Note: the PDK is modified. The flow below ran on IHP SG13G2 with a modified .lib file, in which the cells' delays, pin capacitances and power were randomly rescaled. The results are therefore not those of the original IHP SG13G2. The other PDK files (.lef, .gds, wire RC) are unchanged.

### config.mk
export PLATFORM = ihp-sg13g2
export DESIGN_NAME = f3_move_sequencer
export DESIGN_NICKNAME = d
export VERILOG_FILES = /design/src/rtl/f3_pkg.sv /design/src/rtl/f3_lfsr16.sv /design/src/rtl/f3_move_sequencer.sv
export SDC_FILE = /design/constraint.sdc
export NUM_CORES = 1
export LEC_CHECK = 0
export BUFFER_PORTS_ARGS = -buffer_cell sg13g2_buf_4
export CAP_MARGIN = 20
export CORE_ASPECT_RATIO = 0.9
export CORE_MARGIN = 22
export CORE_UTILIZATION = 60
export CTS_CLUSTER_DIAMETER = 60
export CTS_CLUSTER_SIZE = 8
export DETAILED_ROUTE_END_ITERATION = 10
export GPL_ROUTABILITY_DRIVEN = 0
export HOLD_SLACK_MARGIN = 0.05
export LIB_FILES = /design/modified/sg13g2_stdcell_typ_1p20V_25C.lib
export PLACE_DENSITY = 0.89
export REMOVE_ABC_BUFFERS = 1
export SLEW_MARGIN = 0
export SYNTH_ARGS = -nofsm -noshare
export SYNTH_HDL_FRONTEND = slang
export SYNTH_HIERARCHICAL = 1
export SYNTH_SLANG_ARGS = --single-unit
### constraint.sdc
create_clock -name sysclk -period 3.1 [get_ports sysclk]
set_input_delay 0.155 -clock sysclk [delete_from_list [all_inputs] [get_ports sysclk]]
set_output_delay 0.155 -clock sysclk [all_outputs]
set_load 0.02 [all_outputs]
### src/rtl/f3_pkg.sv
// Shared constants, types and helpers for the function-3 sliding-tile sequencer.
package f3_pkg;

  localparam int BOARD_DIM = 4;
  localparam int CELL_W    = 4;

  typedef logic [15:0][CELL_W-1:0] board_t;

  // Key-processor instruction codes
  localparam logic [3:0] INS_NONE     = 4'd0;
  localparam logic [3:0] INS_NORTH    = 4'd1;
  localparam logic [3:0] INS_EAST     = 4'd2;
  localparam logic [3:0] INS_WEST     = 4'd3;
  localparam logic [3:0] INS_SOUTH    = 4'd4;
  localparam logic [3:0] INS_SCRAMBLE = 4'd5;

  // Blank-motion directions; the encoding matches the LFSR pick bits
  localparam logic [1:0] DIR_N = 2'd0;
  localparam logic [1:0] DIR_E = 2'd1;
  localparam logic [1:0] DIR_W = 2'd2;
  localparam logic [1:0] DIR_S = 2'd3;

  // Sequencer states
  localparam logic [2:0] ST_IDLE     = 3'd0;
  localparam logic [2:0] ST_CHECK    = 3'd1;
  localparam logic [2:0] ST_REJECT   = 3'd2;
  localparam logic [2:0] ST_SCR_PICK = 3'd3;
  localparam logic [2:0] ST_WR_BLANK = 3'd4;
  localparam logic [2:0] ST_WR_TILE  = 3'd5;

  // Solved image: cell i holds i+1, last cell is the blank
  function automatic board_t solved_board();
    board_t b;
    for (int i = 0; i < 16; i++) begin
      b[i] = (i == 15) ? '0 : CELL_W'(i + 1);
    end
    return b;
  endfunction

  // Map a player instruction code onto a blank-motion direction
  function automatic logic [1:0] code_to_dir(input logic [3:0] code);
    logic [1:0] d;
    case (code)
      INS_NORTH: d = DIR_N;
      INS_EAST:  d = DIR_E;
      INS_WEST:  d = DIR_W;
      INS_SOUTH: d = DIR_S;
      default:   d = DIR_N;
    endcase
    return d;
  endfunction

  // Returns {legal, neighbour cell} for moving the blank at pos in direction dir
  function automatic logic [4:0] move_target(input logic [3:0] pos, input logic [1:0] dir);
    logic [1:0] row;
    logic [1:0] col;
    logic       ok;
    logic [3:0] tgt;
    row = pos[3:2];
    col = pos[1:0];
    ok  = 1'b0;
    tgt = pos;
    case (dir)
      DIR_N: begin ok = (row != 2'd0);              tgt = pos - 4'd4; end
      DIR_E: begin ok = (col != 2'(BOARD_DIM - 1)); tgt = pos + 4'd1; end
      DIR_W: begin ok = (col != 2'd0);              tgt = pos - 4'd1; end
      default: begin ok = (row != 2'(BOARD_DIM - 1)); tgt = pos + 4'd4; end
    endcase
    return {ok, tgt};
  endfunction

endpackage

### src/rtl/f3_lfsr16.sv
// Free-running 16-bit Fibonacci LFSR (taps 16,14,13,11) used to pick scramble moves.
module f3_lfsr16
  import f3_pkg::*;
#(
  parameter logic [15:0] SEED = 16'hACE1
) (
  input  logic       sysclk,
  input  logic       reset,
  output logic [1:0] pick
);

  logic [15:0] lfsr;
  logic        feedback;

  assign feedback = lfsr[15] ^ lfsr[13] ^ lfsr[12] ^ lfsr[10];
  assign pick     = lfsr[1:0];

  // Advance every cycle so that key-press timing feeds the random stream
  always_ff @(posedge sysclk or posedge reset) begin
    if (reset) begin
      lfsr <= SEED;
    end else begin
      lfsr <= {lfsr[14:0], feedback};
    end
  end

endmodule

### src/rtl/f3_move_sequencer.sv
// Turns function-3 key presses into legal blank moves on a 4x4 board and mirrors
// every tile change to the display board memory as a blank-write/tile-write pair.
module f3_move_sequencer
  import f3_pkg::*;
#(
  parameter int          SCRAMBLE_MOVES = 64,
  parameter logic [15:0] LFSR_SEED      = 16'hACE1
) (
  input  logic        sysclk,
  input  logic        reset,
  input  logic        write,
  input  logic [3:0]  instruction,
  output logic        bw_en,
  output logic [3:0]  bw_addr,
  output logic [3:0]  bw_data,
  output logic [3:0]  blank_pos,
  output logic        busy,
  output logic        done,
  output logic        reject,
  output logic [15:0] move_count
);

  logic [2:0] state;
  logic [1:0] dir;
  logic [3:0] nbr;
  logic       scr;
  logic [9:0] remaining;
  logic       prev_write;
  logic [3:0] prev_instr;
  board_t     board;

  logic [1:0] lfsr_pick;
  logic [1:0] pick_dir;
  logic [4:0] target;
  logic       press;

  f3_lfsr16 #(.SEED(LFSR_SEED)) u_lfsr (
    .sysclk (sysclk),
    .reset  (reset),
    .pick   (lfsr_pick)
  );

  // A new press is a valid code with either a fresh write or a changed code
  assign press = write && (instruction != INS_NONE) && (instruction <= INS_SCRAMBLE) &&
                 (!prev_write || (instruction != prev_instr));

  assign pick_dir = (state == ST_SCR_PICK) ? lfsr_pick : dir;
  assign target   = move_target(blank_pos, pick_dir);

  // Command FSM, board image and registered mirror-port outputs
  always_ff @(posedge sysclk or posedge reset) begin
    if (reset) begin
      state      <= ST_IDLE;
      dir        <= DIR_N;
      nbr        <= '0;
      scr        <= 1'b0;
      remaining  <= '0;
      prev_write <= 1'b0;
      prev_instr <= INS_NONE;
      board      <= solved_board();
      blank_pos  <= 4'd15;
      bw_en      <= 1'b0;
      bw_addr    <= '0;
      bw_data    <= '0;
      busy       <= 1'b0;
      done       <= 1'b0;
      reject     <= 1'b0;
      move_count <= '0;
    end else begin
      prev_write <= write;
      prev_instr <= instruction;
      bw_en      <= 1'b0;
      bw_addr    <= '0;
      bw_data    <= '0;
      done       <= 1'b0;
      reject     <= 1'b0;
      case (state)
        ST_IDLE: begin
          busy <= press;
          if (press) begin
            if (instruction == INS_SCRAMBLE) begin
              state      <= ST_SCR_PICK;
              scr        <= 1'b1;
              remaining  <= 10'(SCRAMBLE_MOVES);
              move_count <= '0;
            end else begin
              state <= ST_CHECK;
              scr   <= 1'b0;
              dir   <= code_to_dir(instruction);
            end
          end
        end
        ST_CHECK: begin
          if (target[4]) begin
            nbr   <= target[3:0];
            state <= ST_WR_BLANK;
          end else begin
            state <= ST_REJECT;
          end
        end
        ST_REJECT: begin
          reject <= 1'b1;
          state  <= ST_IDLE;
        end
        ST_SCR_PICK: begin
          if (target[4]) begin
            nbr   <= target[3:0];
            state <= ST_WR_BLANK;
          end
        end
        ST_WR_BLANK: begin
          bw_en            <= 1'b1;
          bw_addr          <= blank_pos;
          bw_data          <= board[nbr];
          board[blank_pos] <= board[nbr];
          state            <= ST_WR_TILE;
        end
        ST_WR_TILE: begin
          bw_en      <= 1'b1;
          bw_addr    <= nbr;
          bw_data    <= '0;
          board[nbr] <= '0;
          blank_pos  <= nbr;
          if (!scr) begin
            if (move_count != 16'hFFFF) begin
              move_count <= move_count + 16'd1;
            end
            done  <= 1'b1;
            state <= ST_IDLE;
          end else begin
            remaining <= remaining - 10'd1;
            if (remaining == 10'd1) begin
              done  <= 1'b1;
              state <= ST_IDLE;
            end else begin
              state <= ST_SCR_PICK;
            end
          end
        end
        default: state <= ST_IDLE;
      endcase
    end
  end

endmodule

### ihp-sg13g2_excerpts/config.mk
# Excerpt of ihp-sg13g2/config.mk
# The design's config.mk overrides what is set with ?=.
export DONT_USE_CELLS += \
sg13g2_lgcp_1 \
sg13g2_sighold \
sg13g2_slgcp_1 \
sg13g2_dfrbp_2
export IO_PLACER_V ?= Metal2
export IO_PLACER_H ?= Metal3
export CORE_MARGIN ?= 17.5
export PLACE_DENSITY ?= 0.65
export MIN_ROUTING_LAYER    ?= Metal2
export MAX_ROUTING_LAYER    ?= Metal5
### ihp-sg13g2_excerpts/tech.lef
# Excerpt of ihp-sg13g2/lef/sg13g2_tech.lef
LAYER Metal2
  TYPE ROUTING ;
  DIRECTION VERTICAL ;
  PITCH 0.48 ;
  WIDTH 0.20 ;
END Metal2
LAYER Metal3
  TYPE ROUTING ;
  DIRECTION HORIZONTAL ;
  PITCH 0.42 ;
  WIDTH 0.20 ;
END Metal3
LAYER Metal4
  TYPE ROUTING ;
  DIRECTION VERTICAL ;
  PITCH 0.48 ;
  WIDTH 0.20 ;
END Metal4
LAYER Metal5
  TYPE ROUTING ;
  DIRECTION HORIZONTAL ;
  PITCH 0.42 ;
  WIDTH 0.20 ;
END Metal5
# Excerpt of ihp-sg13g2/lef/sg13g2_stdcell.lef
SITE CoreSite
  CLASS CORE ;
  SIZE 0.48 BY 3.78 ;
END CoreSite
### ihp-sg13g2_excerpts/setRC.tcl
# Excerpt of ihp-sg13g2/setRC.tcl
# Resistance in kohm and capacitance in pF, per um of wire. Final timing uses extracted values instead.
set_layer_rc -layer Metal2 -resistance 2.53519E-03 -capacitance 1.69121E-04
set_layer_rc -layer Metal3 -resistance 1.54329E-03 -capacitance 1.82832E-04
set_layer_rc -layer Metal4 -resistance 6.31424E-04 -capacitance 1.66454E-04
set_layer_rc -layer Metal5 -resistance 6.84051E-04 -capacitance 8.57431E-05
set_wire_rc -signal -resistance 2.07259E-03 -capacitance 1.73072E-04
set_wire_rc -clock -resistance 2.48603E-03 -capacitance 1.44812E-04
### ihp-sg13g2_excerpts/modified/cells.lib
/* modified .lib (not the original values) */
/* Excerpt of the modified library that the flow read. It holds, for a selection of cell families,
   the type with the most instances after synthesis of run 1. Some cells of the worst setup path
   after layout of run 1 are included. Delay tables are given for some arcs of that path, cut to the
   rows and columns near its slews and loads. Of an arc's conditions, only those that set its delay
   on the path are kept. Further tables are examples, with their first few index points only.
   Everything else is left out. */
/* /design/modified/sg13g2_stdcell_typ_1p20V_25C.lib (modified) */
library (sg13g2_stdcell_typ_1p20V_25C) {
  delay_model : table_lookup;
  capacitive_load_unit (1,pf);
  leakage_power_unit : "1pW";
  time_unit : "1ns";
  voltage_unit : "1V";
  input_threshold_pct_fall : 50;
  input_threshold_pct_rise : 50;
  nom_voltage : 1.2;
  output_threshold_pct_fall : 50;
  output_threshold_pct_rise : 50;
  slew_lower_threshold_pct_fall : 20;
  slew_lower_threshold_pct_rise : 20;
  slew_upper_threshold_pct_fall : 80;
  slew_upper_threshold_pct_rise : 80;
  power_lut_template (POWER_7x7ds1) {
    variable_1 : input_transition_time;
    variable_2 : total_output_net_capacitance;
  }
  lu_table_template (TIMING_DELAY_7x7ds1) {
    variable_1 : input_net_transition;
    variable_2 : total_output_net_capacitance;
  }
  power_lut_template (passive_POWER_7x1ds1) {
    variable_1 : input_transition_time;
  }
  cell (sg13g2_a21o_1) {
    area : 12.7008;
    pin (X) {
      direction : "output";
      function : "((A1*A2)+B1)";
      timing () {
        related_pin : "B1";
        timing_sense : positive_unate;
        timing_type : combinational;
        when : "(A1 * !A2)";
        cell_rise (TIMING_DELAY_7x7ds1) {
          index_1 ("0.0186, 0.0966");
          index_2 ("0.001, 0.0234");
          values ( \
            "0.0597701, 0.134676", \
            "0.0982519, 0.174921" \
          );
        }
      }
    }
    pin (A1) {
      direction : "input";
      capacitance : 0.00301651;
    }
    pin (A2) {
      direction : "input";
      capacitance : 0.00311615;
    }
    pin (B1) {
      direction : "input";
      capacitance : 0.00292111;
    }
  }
  cell (sg13g2_a22oi_1) {
    area : 10.8486;
    cell_leakage_power : 73.5985;
    pin (Y) {
      direction : "output";
      function : "!((A1*A2)+(B1*B2))";
    }
    pin (A1) {
      direction : "input";
      capacitance : 0.00344501;
    }
    pin (A2) {
      direction : "input";
      capacitance : 0.00343622;
    }
    pin (B1) {
      direction : "input";
      capacitance : 0.00337204;
    }
    pin (B2) {
      direction : "input";
      capacitance : 0.00334708;
    }
  }
  cell (sg13g2_and2_1) {
    area : 9.072;
    cell_leakage_power : 67.4289;
    pin (X) {
      direction : "output";
      function : "(A*B)";
      timing () {
        related_pin : "B";
        timing_sense : positive_unate;
        timing_type : combinational;
        cell_rise (TIMING_DELAY_7x7ds1) {
          index_1 ("0.174, 0.3294");
          index_2 ("0.001, 0.0234");
          values ( \
            "0.142518, 0.22468", \
            "0.177786, 0.262877" \
          );
        }
      }
    }
    pin (A) {
      direction : "input";
      capacitance : 0.00266969;
    }
    pin (B) {
      direction : "input";
      capacitance : 0.00266293;
    }
  }
  cell (sg13g2_buf_1) {
    area : 7.2576;
    cell_leakage_power : 76.1187;
    pin (X) {
      direction : "output";
      function : "A";
      timing () {
        related_pin : "A";
        timing_sense : positive_unate;
        timing_type : combinational;
        cell_rise (TIMING_DELAY_7x7ds1) {
          index_1 ("0.174, 0.3294");
          index_2 ("0.039, 0.0648, 0.108");
          values ( \
            "0.210056, 0.280553, 0.398323", \
            "0.241262, 0.311441, 0.429072" \
          );
        }
      }
    }
    pin (A) {
      direction : "input";
      capacitance : 0.00194652;
    }
  }
  cell (sg13g2_dfrbpq_1) {
    area : 48.9888;
    cell_leakage_power : 428.833;
    pin (Q) {
      direction : "output";
      function : "IQ";
      timing () {
        related_pin : "CLK";
        timing_sense : non_unate;
        timing_type : rising_edge;
        cell_fall (TIMING_DELAY_7x7ds1) {
          index_1 ("0.0186, 0.0966");
          index_2 ("0.0234, 0.039, 0.0648, 0.108");
          values ( \
            "0.234212, 0.272979, 0.336962, 0.444027", \
            "0.276475, 0.315395, 0.379345, 0.486241" \
          );
        }
      }
    }
    pin (CLK) {
      direction : "input";
      capacitance : 0.0026035;
      internal_power () {
        rise_power (passive_POWER_7x1ds1) {
          index_1 ("0.0186, 0.0966, 0.174");
          values ( \
            "0.0122619, 0.0118332, 0.0118625" \
          );
        }
      }
    }
    pin (D) {
      direction : "input";
      capacitance : 0.00133444;
    }
    pin (RESET_B) {
      direction : "input";
      capacitance : 0.00478146;
    }
    ff (IQ,IQN) {
      clear : "RESET_B'";
      clocked_on : "CLK";
      next_state : "D";
    }
  }
  cell (sg13g2_inv_1) {
    area : 5.4432;
    cell_leakage_power : 28.9815;
    pin (Y) {
      direction : "output";
      function : "!(A)";
      timing () {
        related_pin : "A";
        timing_sense : negative_unate;
        timing_type : combinational;
        cell_rise (TIMING_DELAY_7x7ds1) {
          index_1 ("0.0186, 0.0966, 0.174");
          index_2 ("0.039, 0.0648");
          values ( \
            "0.156327, 0.243408", \
            "0.210257, 0.29762", \
            "0.257709, 0.348863" \
          );
        }
      }
      internal_power () {
        related_pin : "A";
        rise_power (POWER_7x7ds1) {
          index_1 ("0.0186, 0.0966");
          index_2 ("0.001, 0.0234");
          values ( \
            "0.0012147, 0.00156202", \
            "0.00121434, 0.00136868" \
          );
        }
      }
    }
    pin (A) {
      direction : "input";
      capacitance : 0.0026954;
    }
  }
  cell (sg13g2_mux4_1) {
    area : 38.1024;
    cell_leakage_power : 330.132;
    pin (X) {
      direction : "output";
      function : "(A0*(!S0*!S1))+(A1*(S0*!S1))+(A2*(!S0*S1))+(A3*(S0*S1))";
      timing () {
        related_pin : "A2";
        timing_sense : positive_unate;
        timing_type : combinational;
        cell_fall (TIMING_DELAY_7x7ds1) {
          index_1 ("0.0186, 0.0966, 0.174");
          index_2 ("0.001, 0.0234, 0.039");
          values ( \
            "0.176679, 0.26097, 0.302139", \
            "0.209902, 0.294205, 0.335833", \
            "0.236222, 0.320737, 0.362485" \
          );
        }
      }
      internal_power () {
        related_pin : "S1";
        rise_power (POWER_7x7ds1) {
          index_1 ("0.0186, 0.0966, 0.174");
          index_2 ("0.001, 0.0234, 0.039");
          values ( \
            "0.00520553, 0.00541497, 0.00544696", \
            "0.00541091, 0.00566459, 0.00568125", \
            "0.00560127, 0.00579314, 0.00584354" \
          );
        }
      }
    }
    pin (A0) {
      direction : "input";
      capacitance : 0.00342235;
    }
    pin (A1) {
      direction : "input";
      capacitance : 0.00339448;
    }
    pin (A2) {
      direction : "input";
      capacitance : 0.00342069;
    }
    pin (A3) {
      direction : "input";
      capacitance : 0.00349666;
    }
    pin (S0) {
      direction : "input";
      capacitance : 0.010146;
    }
    pin (S1) {
      direction : "input";
      capacitance : 0.0061722;
    }
  }
  cell (sg13g2_nand2_1) {
    area : 7.2576;
    cell_leakage_power : 39.8103;
    pin (Y) {
      direction : "output";
      function : "!(A*B)";
      timing () {
        related_pin : "A";
        timing_sense : negative_unate;
        timing_type : combinational;
        cell_rise (TIMING_DELAY_7x7ds1) {
          index_1 ("0.0186, 0.0966, 0.174");
          index_2 ("0.001, 0.0234");
          values ( \
            "0.022718, 0.0868603", \
            "0.0437056, 0.129513", \
            "0.0541793, 0.163308" \
          );
        }
      }
    }
    pin (A) {
      direction : "input";
      capacitance : 0.0034054;
    }
    pin (B) {
      direction : "input";
      capacitance : 0.00351418;
    }
  }
  cell (sg13g2_nor2_1) {
    area : 7.2576;
    cell_leakage_power : 54.7295;
    pin (Y) {
      direction : "output";
      function : "!(A+B)";
      timing () {
        related_pin : "A";
        timing_sense : negative_unate;
        timing_type : combinational;
        cell_rise (TIMING_DELAY_7x7ds1) {
          index_1 ("0.0186, 0.0966, 0.174");
          index_2 ("0.001, 0.0234, 0.039");
          values ( \
            "0.0444648, 0.183292, 0.278458", \
            "0.0695472, 0.216282, 0.311768", \
            "0.0831761, 0.245068, 0.341772" \
          );
        }
      }
    }
    pin (A) {
      direction : "input";
      capacitance : 0.00374004;
    }
    pin (B) {
      direction : "input";
      capacitance : 0.00359044;
    }
  }
  cell (sg13g2_o21ai_1) {
    area : 9.072;
    cell_leakage_power : 91.1808;
    pin (Y) {
      direction : "output";
      function : "!((A1+A2)*B1)";
      timing () {
        related_pin : "A1";
        timing_sense : negative_unate;
        timing_type : combinational;
        cell_rise (TIMING_DELAY_7x7ds1) {
          index_1 ("0.0186, 0.0966");
          index_2 ("0.001, 0.0234, 0.039");
          values ( \
            "0.0581521, 0.194555, 0.287956", \
            "0.082953, 0.222748, 0.316395" \
          );
        }
      }
    }
    pin (A1) {
      direction : "input";
      capacitance : 0.00323669;
    }
    pin (A2) {
      direction : "input";
      capacitance : 0.00320698;
    }
    pin (B1) {
      direction : "input";
      capacitance : 0.00308124;
    }
  }
  cell (sg13g2_or2_1) {
    area : 9.072;
    cell_leakage_power : 67.788;
    pin (X) {
      direction : "output";
      function : "(A+B)";
      timing () {
        related_pin : "A";
        timing_sense : positive_unate;
        timing_type : combinational;
        cell_rise (TIMING_DELAY_7x7ds1) {
          index_1 ("0.0186, 0.0966, 0.174");
          index_2 ("0.001, 0.0234");
          values ( \
            "0.0586214, 0.127235", \
            "0.0972716, 0.166429", \
            "0.122197, 0.192259" \
          );
        }
      }
    }
    pin (A) {
      direction : "input";
      capacitance : 0.00232062;
    }
    pin (B) {
      direction : "input";
      capacitance : 0.00215929;
    }
  }
  cell (sg13g2_xor2_1) {
    area : 14.5152;
    cell_leakage_power : 88.7122;
    pin (X) {
      direction : "output";
      function : "(A^B)";
      timing () {
        related_pin : "A";
        timing_sense : non_unate;
        timing_type : combinational;
        cell_rise (TIMING_DELAY_7x7ds1) {
          index_1 ("0.0186, 0.0966");
          index_2 ("0.001, 0.0234");
          values ( \
            "0.0734077, 0.238334", \
            "0.109175, 0.279709" \
          );
        }
      }
    }
    pin (A) {
      direction : "input";
      capacitance : 0.00574527;
    }
    pin (B) {
      direction : "input";
      capacitance : 0.00513561;
    }
  }
}
The following results are with the modified .lib, not the original.
# Word-level counts from Yosys, hierarchy flattened
# Cells that the tools add are included.
classes:
  addsub: 6
  n_lt_le_gt_ge: 5
  eq_ne: 22
  mux: 36
  n_bitwise: 6
  n_reduce_logical: 22
ops:
  columns: ["cell", "count"]
  rows:
  - ["64-bit one-hot mux with 2 select lines", 1]
  - ["64-bit AND", 1]
  - ["64-bit bitwise mux", 1]
  - ["16-bit two-way mux", 4]
  - ["64-bit inverter", 1]
  - ["4-bit demux with 4-bit select", 2]
  - ["16-bit one-hot mux with 2 select lines", 1]
  - ["10-bit two-way mux", 3]
  - ["10-bit one-hot mux with 2 select lines", 1]
  - ["16-bit by 1-bit adder with 16-bit output (second input constant)", 1]
  - ["4-bit binary-select mux with 4-bit select", 1]
  - ["4-bit two-way mux", 4]
  - ["16-bit inequality test (second input constant)", 1]
  - ["2-bit inequality test (second input constant)", 8]
  - ["3-bit one-hot mux with 5 select lines", 1]
  - ["4-bit one-hot mux with 3 select lines", 1]
  - ["10-bit by 1-bit equality test with 1-bit output (second input constant)", 1]
  - ["4-bit by 5-bit less-than comparator with 1-bit output (second input constant)", 2]
  - ["10-bit by 1-bit subtractor with 10-bit output (second input constant)", 1]
  - ["3-bit two-way mux", 3]
  - ["4-bit by 2-bit equality test with 1-bit output (second input constant)", 2]
  - ["4-bit by 3-bit equality test with 1-bit output (second input constant)", 2]
  - ["4-bit by 1-bit >= comparator with 1-bit output (second input constant)", 2]
  - ["2-bit two-way mux", 4]
  - ["29 further kinds", 48]
word_totals:
  regBits: 137
  input_bits: 7
  output_inout_bits: 32
  elab_cells: 129

# Logic depth before layout (Yosys ltp)
# Gate-level depths: netlist of run 1.
depth:
  word_depth: 7
  mapped_depth: 9
  mapped_depth_nobuf: 7

# Modules after synthesis
# Netlist of run 1, hierarchy kept.
modules_own_cells:
  columns: ["module", "instances", "cells_each", "area_per_inst_um2", "seq_area_each_um2"]
  rows:
  - ["f3_move_sequencer", 1, 667, 11523.4, 5927.6]
  - ["f3_lfsr16", 1, 30, 890.9, 783.8]

# Worst setup path after synthesis of run 1
# No wires, ideal clock.
synth_path:
  kind: "register -> register"
  start: "register nbr[1]"
  end: "register board[27] (netlist bit)"
  setup_time_ps: 135
  arrival_ps: 1468
  t_required_ps: 2965
  path_slack_ps: 1497
  path_stages_with_launch: 9
  n_path_buf: 3
  period_less_slack_ps: 1603
  path_cell_list: "dfrbpq_1 buf_1 inv_2 buf_4 mux4_1 mux4_1 buf_1 and2_1 a21o_1"
synth_via:
  elab_chain_len: 7
  elab_cells_between_ends: 11
  classes_between: "order compare: 2; mux: 6; bitwise: 2; reduce/logical: 1"
synth_rtl:
  columns: ["item", "line_no", "rtl"]
  rows:
  - ["start: declaration", "f3_move_sequencer.sv:25", "logic [3:0] nbr;"]
  - ["start signal: assignment", "f3_move_sequencer.sv:95", "nbr <= target[3:0];"]
  - ["start signal: assignment", "f3_move_sequencer.sv:107", "nbr <= target[3:0];"]
  - ["4-bit by 5-bit less-than comparator with 1-bit output (implied by the code) / 4-bit by 1-bit >= comparator with 1-bit output (equally long branches)", "f3_move_sequencer.sv:122", "board[nbr] <= '0;"]
  - ["1-bit logical AND (implied by the code)", "f3_move_sequencer.sv:122", null]
  - ["4-bit two-way mux (implied by the code)", "f3_move_sequencer.sv:122", null]
  - ["4-bit demux with 4-bit select", "f3_move_sequencer.sv:122", null]
  - ["64-bit inverter (no line)", null, null]
  - ["64-bit AND (no line)", null, null]
  - ["64-bit one-hot mux with 2 select lines *", "f3_move_sequencer.sv:77", "case (state)"]
  - ["end signal: assignment", "f3_move_sequencer.sv:60", "board <= solved_board();"]
  - ["end signal: indexed assignment", "f3_move_sequencer.sv:115", "board[blank_pos] <= board[nbr];"]
  - ["end: declaration", "f3_move_sequencer.sv:30", "board_t board;"]
# Every way passes the cells marked *; elsewhere a longest branch is shown, timed or not. The select of a mux whose other input is x is not followed.
# A chain may end at the register's enable or synchronous reset.

# Final worst setup path of run 1
layout_path:
  start: "register nbr[1]"
  end: "register board[52] (netlist bit)"
# The elaborated chain is that of the path after synthesis.

# Cells and area after synthesis of run 1, for the excerpt's cell types
synth_cell_usage:
  columns: ["cell_type", "count", "total_area_um2"]
  rows:
  - ["dfrbpq_1", 137, 6711.5]
  - ["inv_1", 94, 511.7]
  - ["nor2_1", 63, 457.2]
  - ["nand2_1", 49, 355.6]
  - ["o21ai_1", 45, 408.2]
  - ["a22oi_1", 43, 466.5]
  - ["buf_1", 38, 275.8]
  - ["mux4_1", 28, 1066.9]
  - ["a21o_1", 24, 304.8]
  - ["and2_1", 20, 181.4]
  - ["or2_1", 11, 99.8]
  - ["xor2_1", 9, 130.6]
  - ["other types (21)", 136, 1444.3]
  - ["all cells", 697, 12414.3]

# Slew, load and delay along the final worst setup path of run 1
# With extracted wires. A load is pins plus wire; the timer also models wire resistance, so a delay can differ from the table's value at that load.
layout_path_start:
  kind: "register -> register"
  launch_clk_at_ns: 0.3435
layout_path_arcs:
  columns: ["cell_type", "pins", "edge_in_out", "wire_delay_in_ns", "in_slew_ns", "fanout", "output_load_pF", "cell_delay_ns"]
  rows:
  - ["dfrbpq_1", "CLK to Q", "rise to fall", 0.0000, 0.0267, 8, 0.0482, 0.2998]
  - ["inv_2", "A to Y", "fall to rise", 0.0008, 0.1707, 8, 0.0909, 0.2765]
  - ["buf_1", "A to X", "rise to rise", 0.0018, 0.2457, 5, 0.0675, 0.3019]
  - ["mux4_1", "S0 to X", "rise to fall", 0.0006, 0.2732, 1, 0.0050, 0.3095]
  - ["mux4_1", "A2 to X", "fall to fall", 0.0000, 0.0495, 6, 0.0306, 0.2930]
  - ["inv_1", "A to Y", "fall to rise", 0.0005, 0.1294, 8, 0.0482, 0.2618]
  - ["and2_1", "B to X", "rise to rise", 0.0008, 0.2513, 1, 0.0050, 0.1750]
  - ["a21o_1", "B1 to X", "rise to rise", 0.0000, 0.0486, 1, 0.0052, 0.0889]
layout_path_end:
  arrival_ns: 2.3546
  t_required_ns: 3.2941
  path_slack_ns: 0.9395

The following results are with the modified .lib, not the original.
==> flow_summary.ini, run 1 <==
[clocking]
cts_resized = 0
post-cts-setup-buffers = 0
cts_buffer_depth = 3
clkTransAtPathRegs_ns = 0.03
cts_tree = built
ctsHoldBuffers = 5
clockRootBuffer = buf_8
numCtsBuffers = 49
cts_sinks = 137
cts-htree-levels = 5
clk_latency_ns = 0.34

[setup_path]
r2r-start = nbr[1]
slowest_delay_ns = 0.31
worstSetupStartpoint = nbr[1]
setup.worst_path.end = board[52]
path_buf_inv = 3
startpoint_type = flop
critPathCaptureType = flop
arrival_ns = 2.35
reg2reg_depth = 7
crit_chain = inv_2, buf_1, mux4_1, mux4_1, inv_1, and2_1, a21o_1
crit_family = buffers and inverters
required_ns = 3.29
r2r-end = board[52]
cp.depth = 7
crit_fanout = 8
crit_top_cell = mux4_1
critPathSlowestCell = mux4_1
r2r_slack_ns = 0.94
critical_path_class = flop to flop

[route]
drt-total-wl_um = 25400
wl_per_cell_um = 31.8
ant_nets = 0
drc = 0
vias_per_cell = 7.21
drt_iter0_markers = 484
vias = 5750
dr.pass1.iters = 5

[timing]
layout_setup_ws_ns = 0.939
grt_setup_unrepaired = false
layout_min_cycle_time_ns = 2.16
max_freq_mhz = 463
drv_slew = 0
fin_crit_sh_pct = 69.7
slew_headroom_pct = 77.7
drv_fanout = 1
tightest_slew_ns = 0.559
hold_viol = 0
setup_viol = 0
skew_ns = 0.0162
final.setup.tns_ns = 0

[synthesis]
synth-seq-cells = 137
yosys_warnings = 4
syn_inst = 697
synth_cell_type_count = 33
synth.area.top_cells = dfrbpq_1 (54%), mux4_1 (8.6%), inv_1 (4.1%)
avgSynthCellArea_um2 = 17.8
synth_top_area_share_pct = 54.1
syn_area_mm2 = 0.0124
yosys.area.top_type = dfrbpq_1
ys_seq_area_share_pct = 54.1
synth_ff_type = dfrbpq_1

[place]
place_ws_ns = 1.05
dp.cells = 734
dp_hpwl_um = 17700
io_buffers = 38

[pwr]
power_switching_mw = 2.24
switching_share_pct = 29.2
sequentialPowerShare_pct = 49.7
power.density_mw_per_mm2 = 527
irDropWorstVdd_mv = 4.31
p_int_mw = 5.43
p_leak_nw = 294
combPwrFrac_pct = 26.0
power.clock.fraction_pct = 24.3

[floorplan]
initial_core_util_pct = 62.1
n_tap_cell = 0
rows = 35
io_pins = 39
die_w_um = 196
die_area_mm2 = 0.0353
core_mm2 = 0.0200
die_y_um = 180

[finish]
fin_cells = 797
diodes = 0
mostFrequentLayoutCells = dfrbpq_1 (137), inv_1 (103), nor2_1 (63)
drive_above_1_share_pct = 11.9
nets = 797
area_delta_synth_final_pct = 17.2
final_common_cell = dfrbpq_1
post-route-util_pct = 72.7

[min_path]
hold_class = flop to flop

[outcome]
violations = fanout limit
status = finished with violations

[global_routing]
antenna_found_initial = 0
gr-total-overflow = 0
track_usage_pct = 9.56
grt_max_degree = 17
grt_pass1_vias = 5645
grt_pass1_wl_um = 39700

[run]
max_cap_viol_count = 0
==> worst reg2reg max path: stages, from the launching register on <==
cell	delay, ns
dfrbpq_1	0.30
inv_2	0.28
buf_1	0.30
mux4_1	0.31
mux4_1	0.29
inv_1	0.26
and2_1	0.18
a21o_1	0.09
==> per-layer routing <==
metal   wire, um  share of wire, %  global-route usage [%]
Metal2     12400                49                    24.7
Metal3     10800                43                    14.2
Metal4      2080               8.2                   0.598
Metal5        48              0.19                       0
==> synthesized netlist by cell type (all sizes together) (3+ instances only) <==
cell type  number
and2           20
nand3b          3
xor2            9
a21oi          44
nor3           13
dfrbpq        137
xnor2           7
nand2b         12
mux2            5
buf            45
nand3          14
nor2b          11
inv            95
o21ai          45
mux4           28
nor2           64
nand2          49
a21o           24
or2            11
a22oi          43
nand4          12
==> cell type report <==
class                           count  area [um2]
Fill cell                         729        5450
Multi-Input combinational cell    420        4820
Sequential cell                   137        6710
Inverter                           95         519
Timing Repair Buffer               87         953
Clock buffer                       49        1500
Clock inverter                      9        49.0
==> cells by family (layout without fill, tap and decap cells) <==
| logic type | Yosys count | count (layout) | synth area share [%] |
|---|---|---|---|
| AND/OR/NAND/NOR | 213 | 213 | 14.6 |
| XOR/XNOR | 16 | 16 | 1.87 |
| buffers and inverters | 140 | 240 | 7.16 |
| multiplexers | 33 | 33 | 9.32 |
| AO/OA/AOI/OAI | 158 | 158 | 13.0 |
| flip-flops | 137 | 137 | 54.1 |
==> flip-flops by register name, summed over array words and instances, names as in the netlist <==
register,count
u_lfsr/lfsr,16
prev_write,1
state,3
nbr,4
remaining,10
bw_en,1
busy,1
move_count,16
done,1
board,64
blank_pos,4
dir,2
bw_addr,4
bw_data,4
scr,1
prev_instr,4
reject,1
==> metrics by stage <==
step	total power, mW	area, um2	hold slack (ns)
CTS	7.61	14600	0.216
floorplan	5.01	12000	0.191
finish	7.67	14600	0.215
global route	7.94	14600	0.220
detailed placement	5.71	12900	0.209
global placement	5.59	12900	0.210
==> how the worst min path moves through the flow <==
| stage | slack [ns] | endpoint | depth (start not counted) | start |
|---|---|---|---|---|
| global route | 0.22 | u_lfsr/lfsr[6] | 0 | u_lfsr/lfsr[5] |
| CTS | 0.22 | u_lfsr/lfsr[3] | 0 | u_lfsr/lfsr[2] |
| floorplan | 0.19 | prev_instr[0] | 0 | instruction[0] |
| global placement | 0.21 | u_lfsr/lfsr[3] | 0 | u_lfsr/lfsr[2] |
| finish | 0.21 | u_lfsr/lfsr[6] | 0 | u_lfsr/lfsr[5] |
| detailed placement | 0.21 | u_lfsr/lfsr[3] | 0 | u_lfsr/lfsr[2] |
==> power by group through the flow <==
| stage | registers (mW) | logic [mW] | clock network, mW |
|---|---|---|---|
| 3_3_place_gp | 3.79 | 1.80 | 0 |
| 5_1_grt | 3.85 | 2.13 | 1.95 |
| 4_1_cts | 3.81 | 1.94 | 1.86 |
| 2_1_floorplan | 3.90 | 1.11 | 0 |
| 3_5_place_dp | 3.82 | 1.89 | 0 |
| 6_report | 3.81 | 1.99 | 1.86 |
Note: power is estimated with default switching activity, not from simulation.
==> inputs of run 2 (changes only) <==
- CORE_UTILIZATION: 60 -> 54
- PLACE_DENSITY: 0.89 -> 0.84
- clock period: 3.1 -> 1.9 ns (I/O delays scaled with it)
The following results are with the modified .lib, not the original.
==> run 2 against run 1 <==
Final area up 1.8%. Cell count rose by 3.9%. Sequential share of layout area is 0.80 points lower. Global-route usage decreased by 0.71 points. Maximum frequency increased by 23%. Sequential cell count is the same. The flow still finishes with violations (fanout limit). Power rose by 63%. Clock skew up 0.0052 ns. Via count rose by 0.23%.
==> flow_summary.ini, run 2 (synthesis gave the netlist of run 1 again) <==
[clocking]
cts_tree = built
numCtsBuffers = 49
cts_resized = 0
cts_sinks = 137
clk_latency_ns = 0.35
clkTransAtPathRegs_ns = 0.03
clockRootBuffer = buf_8
cts-htree-levels = 5
cts_buffer_depth = 3

[setup_path]
critical_path_class = flop to flop
crit_family = simple AND/OR/NAND/NOR gates
required_ns = 2.08
critPathSlowestCell = nand3_1
critPathCaptureType = flop
crit_chain = nand2b_2, nor2_1, nand3_1, nor3_2, a21oi_1, a22oi_1
slowest_delay_ns = 0.31
path_buf_inv = 0
arrival_ns = 1.94
crit_fanout = 7
startpoint_type = flop

[route]
drt-total-wl_um = 25100
dr_wl_metal3_um = 10600
drt_iter0_markers = 551
drc = 0
vias = 5763
wl_metal2_um = 12900
ant_nets = 0
vias_per_cell = 6.96
dr.pass1.iters = 5
wl_metal4_um = 1560
wl_per_cell_um = 30.3

[timing]
layout_setup_ws_ns = 0.138
layout_min_cycle_time_ns = 1.76
holdWs_ns = 0.209
max_freq_mhz = 568
fin_crit_sh_pct = 92.7
tightest_slew_ns = 0.389
slew_headroom_pct = 84.5
grt_setup_unrepaired = false
final.setup.tns_ns = 0
drv_slew = 0
setup_viol = 0
skew_ns = 0.0214
drv_fanout = 1
hold_viol = 0

[floorplan]
initial_core_util_pct = 55.7
io_pins = 39
n_tap_cell = 0
die_y_um = 188
die_w_um = 204
core_mm2 = 0.0223
rows = 37
die_area_mm2 = 0.0383

[place]
io_buffers = 38
dp_hpwl_um = 18100
place_area_mm2 = 0.0132
dp.cells = 764
place_ws_ns = 0.195

[global_routing]
antenna_found_initial = 0
grt_max_degree = 17
grt_pass1_wl_um = 39800
track_usage_pct = 8.85
gr-total-overflow = 0
grt_pass1_vias = 5739

[finish]
diodes = 0
fin_area_mm2 = 0.0148
mostFrequentLayoutCells = dfrbpq_1 (137), inv_1 (103), nor2_1 (63)
fillerInstances = 982
nets = 828
drive_above_1_share_pct = 12.9
reg_top3 = board: 64 flops, move_count: 16 flops, u_lfsr/lfsr: 16 flops
largest_reg_flops = 64
final_common_cell = dfrbpq_1
post-route-util_pct = 66.4
area_delta_synth_final_pct = 19.3
largest_register = board
fin_cells = 828

[pwr]
p_leak_nw = 358
irDropWorstVdd_mv = 7.16
power.density_mw_per_mm2 = 847
p_total_mw = 12.5

[run]
max_cap_viol_count = 0

[outcome]
violations = fanout limit
status = finished with violations

[min_path]
hold_class = flop to flop
## run 2: changes by cell type in the layout (fill, tap and decap cells not counted), sizes merged
cell	change
buf	+30
dlygate4sd3	+1
## run 2: cell type report
type	instances	area, um2	share of cell area [%]
flip-flops and latches	137	6710	45.3
multi-input cells	420	4820	32.5
clock buffers	49	1500	10.2
repair buffers	118	1210	8.16
inverters	95	519	3.50
clock inverters	9	49.0	0.331
## run 2: worst register-to-register path, stage by stage (launching register included)
cell,delay [ns]
dfrbpq_1,0.28
nand2b_2,0.23
nor2_1,0.22
nand3_1,0.31
nor3_2,0.25
a21oi_1,0.17
a22oi_1,0.13
## run 2: worst paths after layout
check | endpoint | slack [ns] | depth (start not counted) | start
setup / recovery | board[59] | 0.14 | 6 | state[1]
hold / removal | u_lfsr/lfsr[6] | 0.21 | 0 | u_lfsr/lfsr[5]
setup reg to reg | board[59] | 0.14 | 6 | state[1]
hold reg to reg | u_lfsr/lfsr[6] | 0.21 | 0 | u_lfsr/lfsr[5]
max in group asynchronous | board[25] | 0.70 | 6 | reset
min in group asynchronous | u_lfsr/lfsr[13] | 0.44 | 3 | reset
## run 2: what timing repair did
item | in CTS | in global routing
hold buffers | 6 | 0
endpoints found under the hold margin | 10 | 0
setup buffers | 0 | 0
setup endpoints to repair | 0 | 0
## run 2: power breakdown
| group | total (mW) | internal (mW) | switching [mW] |
|---|---|---|---|
| clock network | 3.01 | 2.05 | 0.960 |
| logic | 3.27 | 1.15 | 2.12 |
| registers | 6.25 | 5.72 | 0.533 |
| total | 12.5 | 8.92 | 3.61 |
## run 2: layer usage
| metal | global-route usage [%] | part of all wire [%] |
|---|---|---|
| Metal4 | 0.286 | 6.2 |
| Metal2 | 23.0 | 52 |
| Metal3 | 13.2 | 42 |
| Metal5 | 0 | 0.076 |
==> inputs of run 3 (changes only) <==
- ABC_AREA: unset -> 1
- PLACE_DENSITY: 0.84 -> 0.79
- SLEW_MARGIN: 0 -> 5
The following results are with the modified .lib, not the original.
==> run 3 against run 2 <==
The run still ends with fanout limit unresolved. Core utilization up 0.91 points. Die area down 0.70%. Clock skew down 0.0067 ns. Maximum frequency down 2.6%. Clock power about the same. Sequential power down 32%. Worst setup slack worse by 0.046 ns. Non-clock buffer count up 23. Final area up 1.1%. First-iteration DRC count down 17%. Global-route usage down 0.28 points. Critical endpoint is now board[40]. Largest power group unchanged.
==> flow_summary.ini, run 3 <==
[setup_path]
slowest_delay_ns = 0.26
critical_path_class = flop to flop
critPathSlowestCell = dfrbpq_1
required_ns = 2.11
crit_top_cell = inv_1
path_buf_inv = 5
critPathCaptureType = flop
crit_chain = inv_1, nor2_1, inv_1, nor2_2, inv_1, nor2_2, buf_1, nand3_1, nand2b_1, o21ai_1, inv_1
startpoint_type = flop
crit_fanout = 7
arrival_ns = 2.01
crit_family = simple AND/OR/NAND/NOR gates

[global_routing]
grt_max_degree = 17
antenna_found_initial = 0
track_usage_pct = 8.57
grt_pass1_wl_um = 38400
gr-total-overflow = 0
grt_pass1_vias = 6025

[floorplan]
rows = 37
core_mm2 = 0.0222
die_w_um = 203
n_tap_cell = 0
io_pins = 39
die_area_mm2 = 0.0380
initial_core_util_pct = 55.4
die_y_um = 187

[clocking]
cts-htree-levels = 5
numCtsBuffers = 49
clkTransAtPathRegs_ns = 0.02
cts_tree = built
cts_sinks = 137
cts_buffer_depth = 3
clockRootBuffer = buf_8
clk_latency_ns = 0.34

[finish]
area_delta_synth_final_pct = 21.6
mostFrequentLayoutCells = nand2_1 (152), o21ai_1 (147), dfrbpq_1 (137)
largest_reg_flops = 64
drive_above_1_share_pct = 12.4
diodes = 0
fin_cells = 994
fillerInstances = 1057
largest_register = board
final_common_cell = nand2_1
nets = 994
reg_top3 = board: 64 flops, move_count: 16 flops, u_lfsr/lfsr: 16 flops

[run]
max_cap_viol_count = 0

[outcome]
status = finished with violations
violations = fanout limit

[synthesis]
avgSynthCellArea_um2 = 14.9
synth-seq-cells = 137
synth_top_area_share_pct = 54.6
synth.area.top_cells = dfrbpq_1 (55%), o21ai_1 (11%), nand2_1 (9.0%)
syn_inst = 827
synth_ff_type = dfrbpq_1
synth_cell_type_count = 30
synth_common_cells = nand2_1 (152), o21ai_1 (147), dfrbpq_1 (137)
yosys.area.top_type = dfrbpq_1
syn_area_mm2 = 0.0123
synth.most_common_cell = nand2_1
yosys_warnings = 4
ys_seq_area_share_pct = 54.6

[route]
dr.pass1.iters = 4
drt-total-wl_um = 24700
vias_per_cell = 6.10
drc = 0
ant_nets = 0
wl_per_cell_um = 24.8
vias = 6062
drt_iter0_markers = 457

[timing]
tightest_slew_ns = 0.402
setup_viol = 0
grt_setup_unrepaired = true
layout_min_cycle_time_ns = 1.81
hold_viol = 0
skew_ns = 0.0147
drv_slew = 0
drv_fanout = 1
max_freq_mhz = 553
slew_headroom_pct = 84.0
fin_crit_sh_pct = 95.2

[place]
io_buffers = 38
dp.cells = 918
dp_hpwl_um = 17100

[min_path]
hold_class = flop to flop

[pwr]
irDropWorstVdd_mv = 4.07
power.density_mw_per_mm2 = 489
p_leak_nw = 341
p_total_mw = 7.32
[run 3: changes by cell type after synthesis, sizes merged, moves of 5 or more]
cell    delta
a21o      -20
a21oi     -29
a22oi     -37
and2      -13
buf       -13
inv       +33
mux2       -5
mux4      -28
nand2    +109
nand2b    +14
nand3     +30
o21ai    +102
or2       -11
xor2       -8
[run 3: cell type report]
cell class                      instances  area, um2  share of cell area (%)
Timing Repair Buffer                  141       1380                    9.20
Sequential cell                       137       6710                    44.8
Multi-Input combinational cell        530       4610                    30.8
Clock inverter                          9       49.0                   0.327
Clock buffer                           49       1500                    10.1
Inverter                              128        717                    4.79
[run 3: routing by layer]
layer	track usage (%)	routed length [um]	up-vias	part of all wire (%)
Metal5	0	36	-	0.15
Metal3	14.3	11200	213	45
Metal2	20.7	12100	2752	49
Metal1	-	-	3093	-
Metal4	0	1300	4	5.2
[run 3: timing repair]
action | CTS | global route
endpoints found under the setup margin | 2 | 30
hold buffers | 5 | 1
endpoints found under the hold margin | 7 | 4
pin swaps | 0 | 4
setup buffers | 0 | 12
gates resized for setup | 1 | 6
[run 3: per-stage QoR]
| stage | hold WS [ns] | instance area (um2) | setup slack (ns) | utilization (%) | TNS [ns] |
|---|---|---|---|---|---|
| final | 0.207 | 15000 | 0.0921 | 67.3 | 0 |
| after global routing | 0.188 | 15000 | -0.0537 | 67.3 | -0.315 |
| after CTS | 0.0729 | 14800 | 0.0250 | 66.7 | 0 |
| after detailed placement | 0.195 | 13200 | 0.0307 | 59.3 | 0 |
| after global placement | 0.194 | 13200 | 0.0299 | 59.3 | 0 |
| after floorplan | 0.131 | 12000 | -0.847 | - | -108.25 |
[run 3: cells by family after synthesis]
family          share of synthesized area, %
compound gates                          13.0
simple gates                            23.1
buf+inv                                 8.24
xor+xnor                                1.06
flops                                   54.6
[run 3: where the power goes]
group          switching, mW  total (mW)  internal (mW)
registers            0.00119        4.22           4.22
clock network          0.979        3.03           2.05
logic                 0.0512      0.0704         0.0191
[run 3: final timing paths]
check | from | endpoint | slack, ns | cells past startpoint
max reg2reg | state[2] | board[40] | 0.09 | 11
min in group asynchronous | reset | u_lfsr/lfsr[14] | 0.47 | 3
min reg2reg | u_lfsr/lfsr[3] | u_lfsr/lfsr[4] | 0.21 | 0
min | u_lfsr/lfsr[3] | u_lfsr/lfsr[4] | 0.21 | 0
max in group asynchronous | reset | board[14] | 0.67 | 6
max | state[2] | board[40] | 0.09 | 11
[run 3: worst register-to-register path: stages, from the launching register on]
cell      delay (ns)
dfrbpq_1        0.26
inv_1           0.09
nor2_1          0.10
inv_1           0.10
nor2_2          0.16
inv_1           0.21
nor2_2          0.15
buf_1           0.21
nand3_1         0.16
nand2b_1        0.13
o21ai_1         0.07
inv_1           0.04
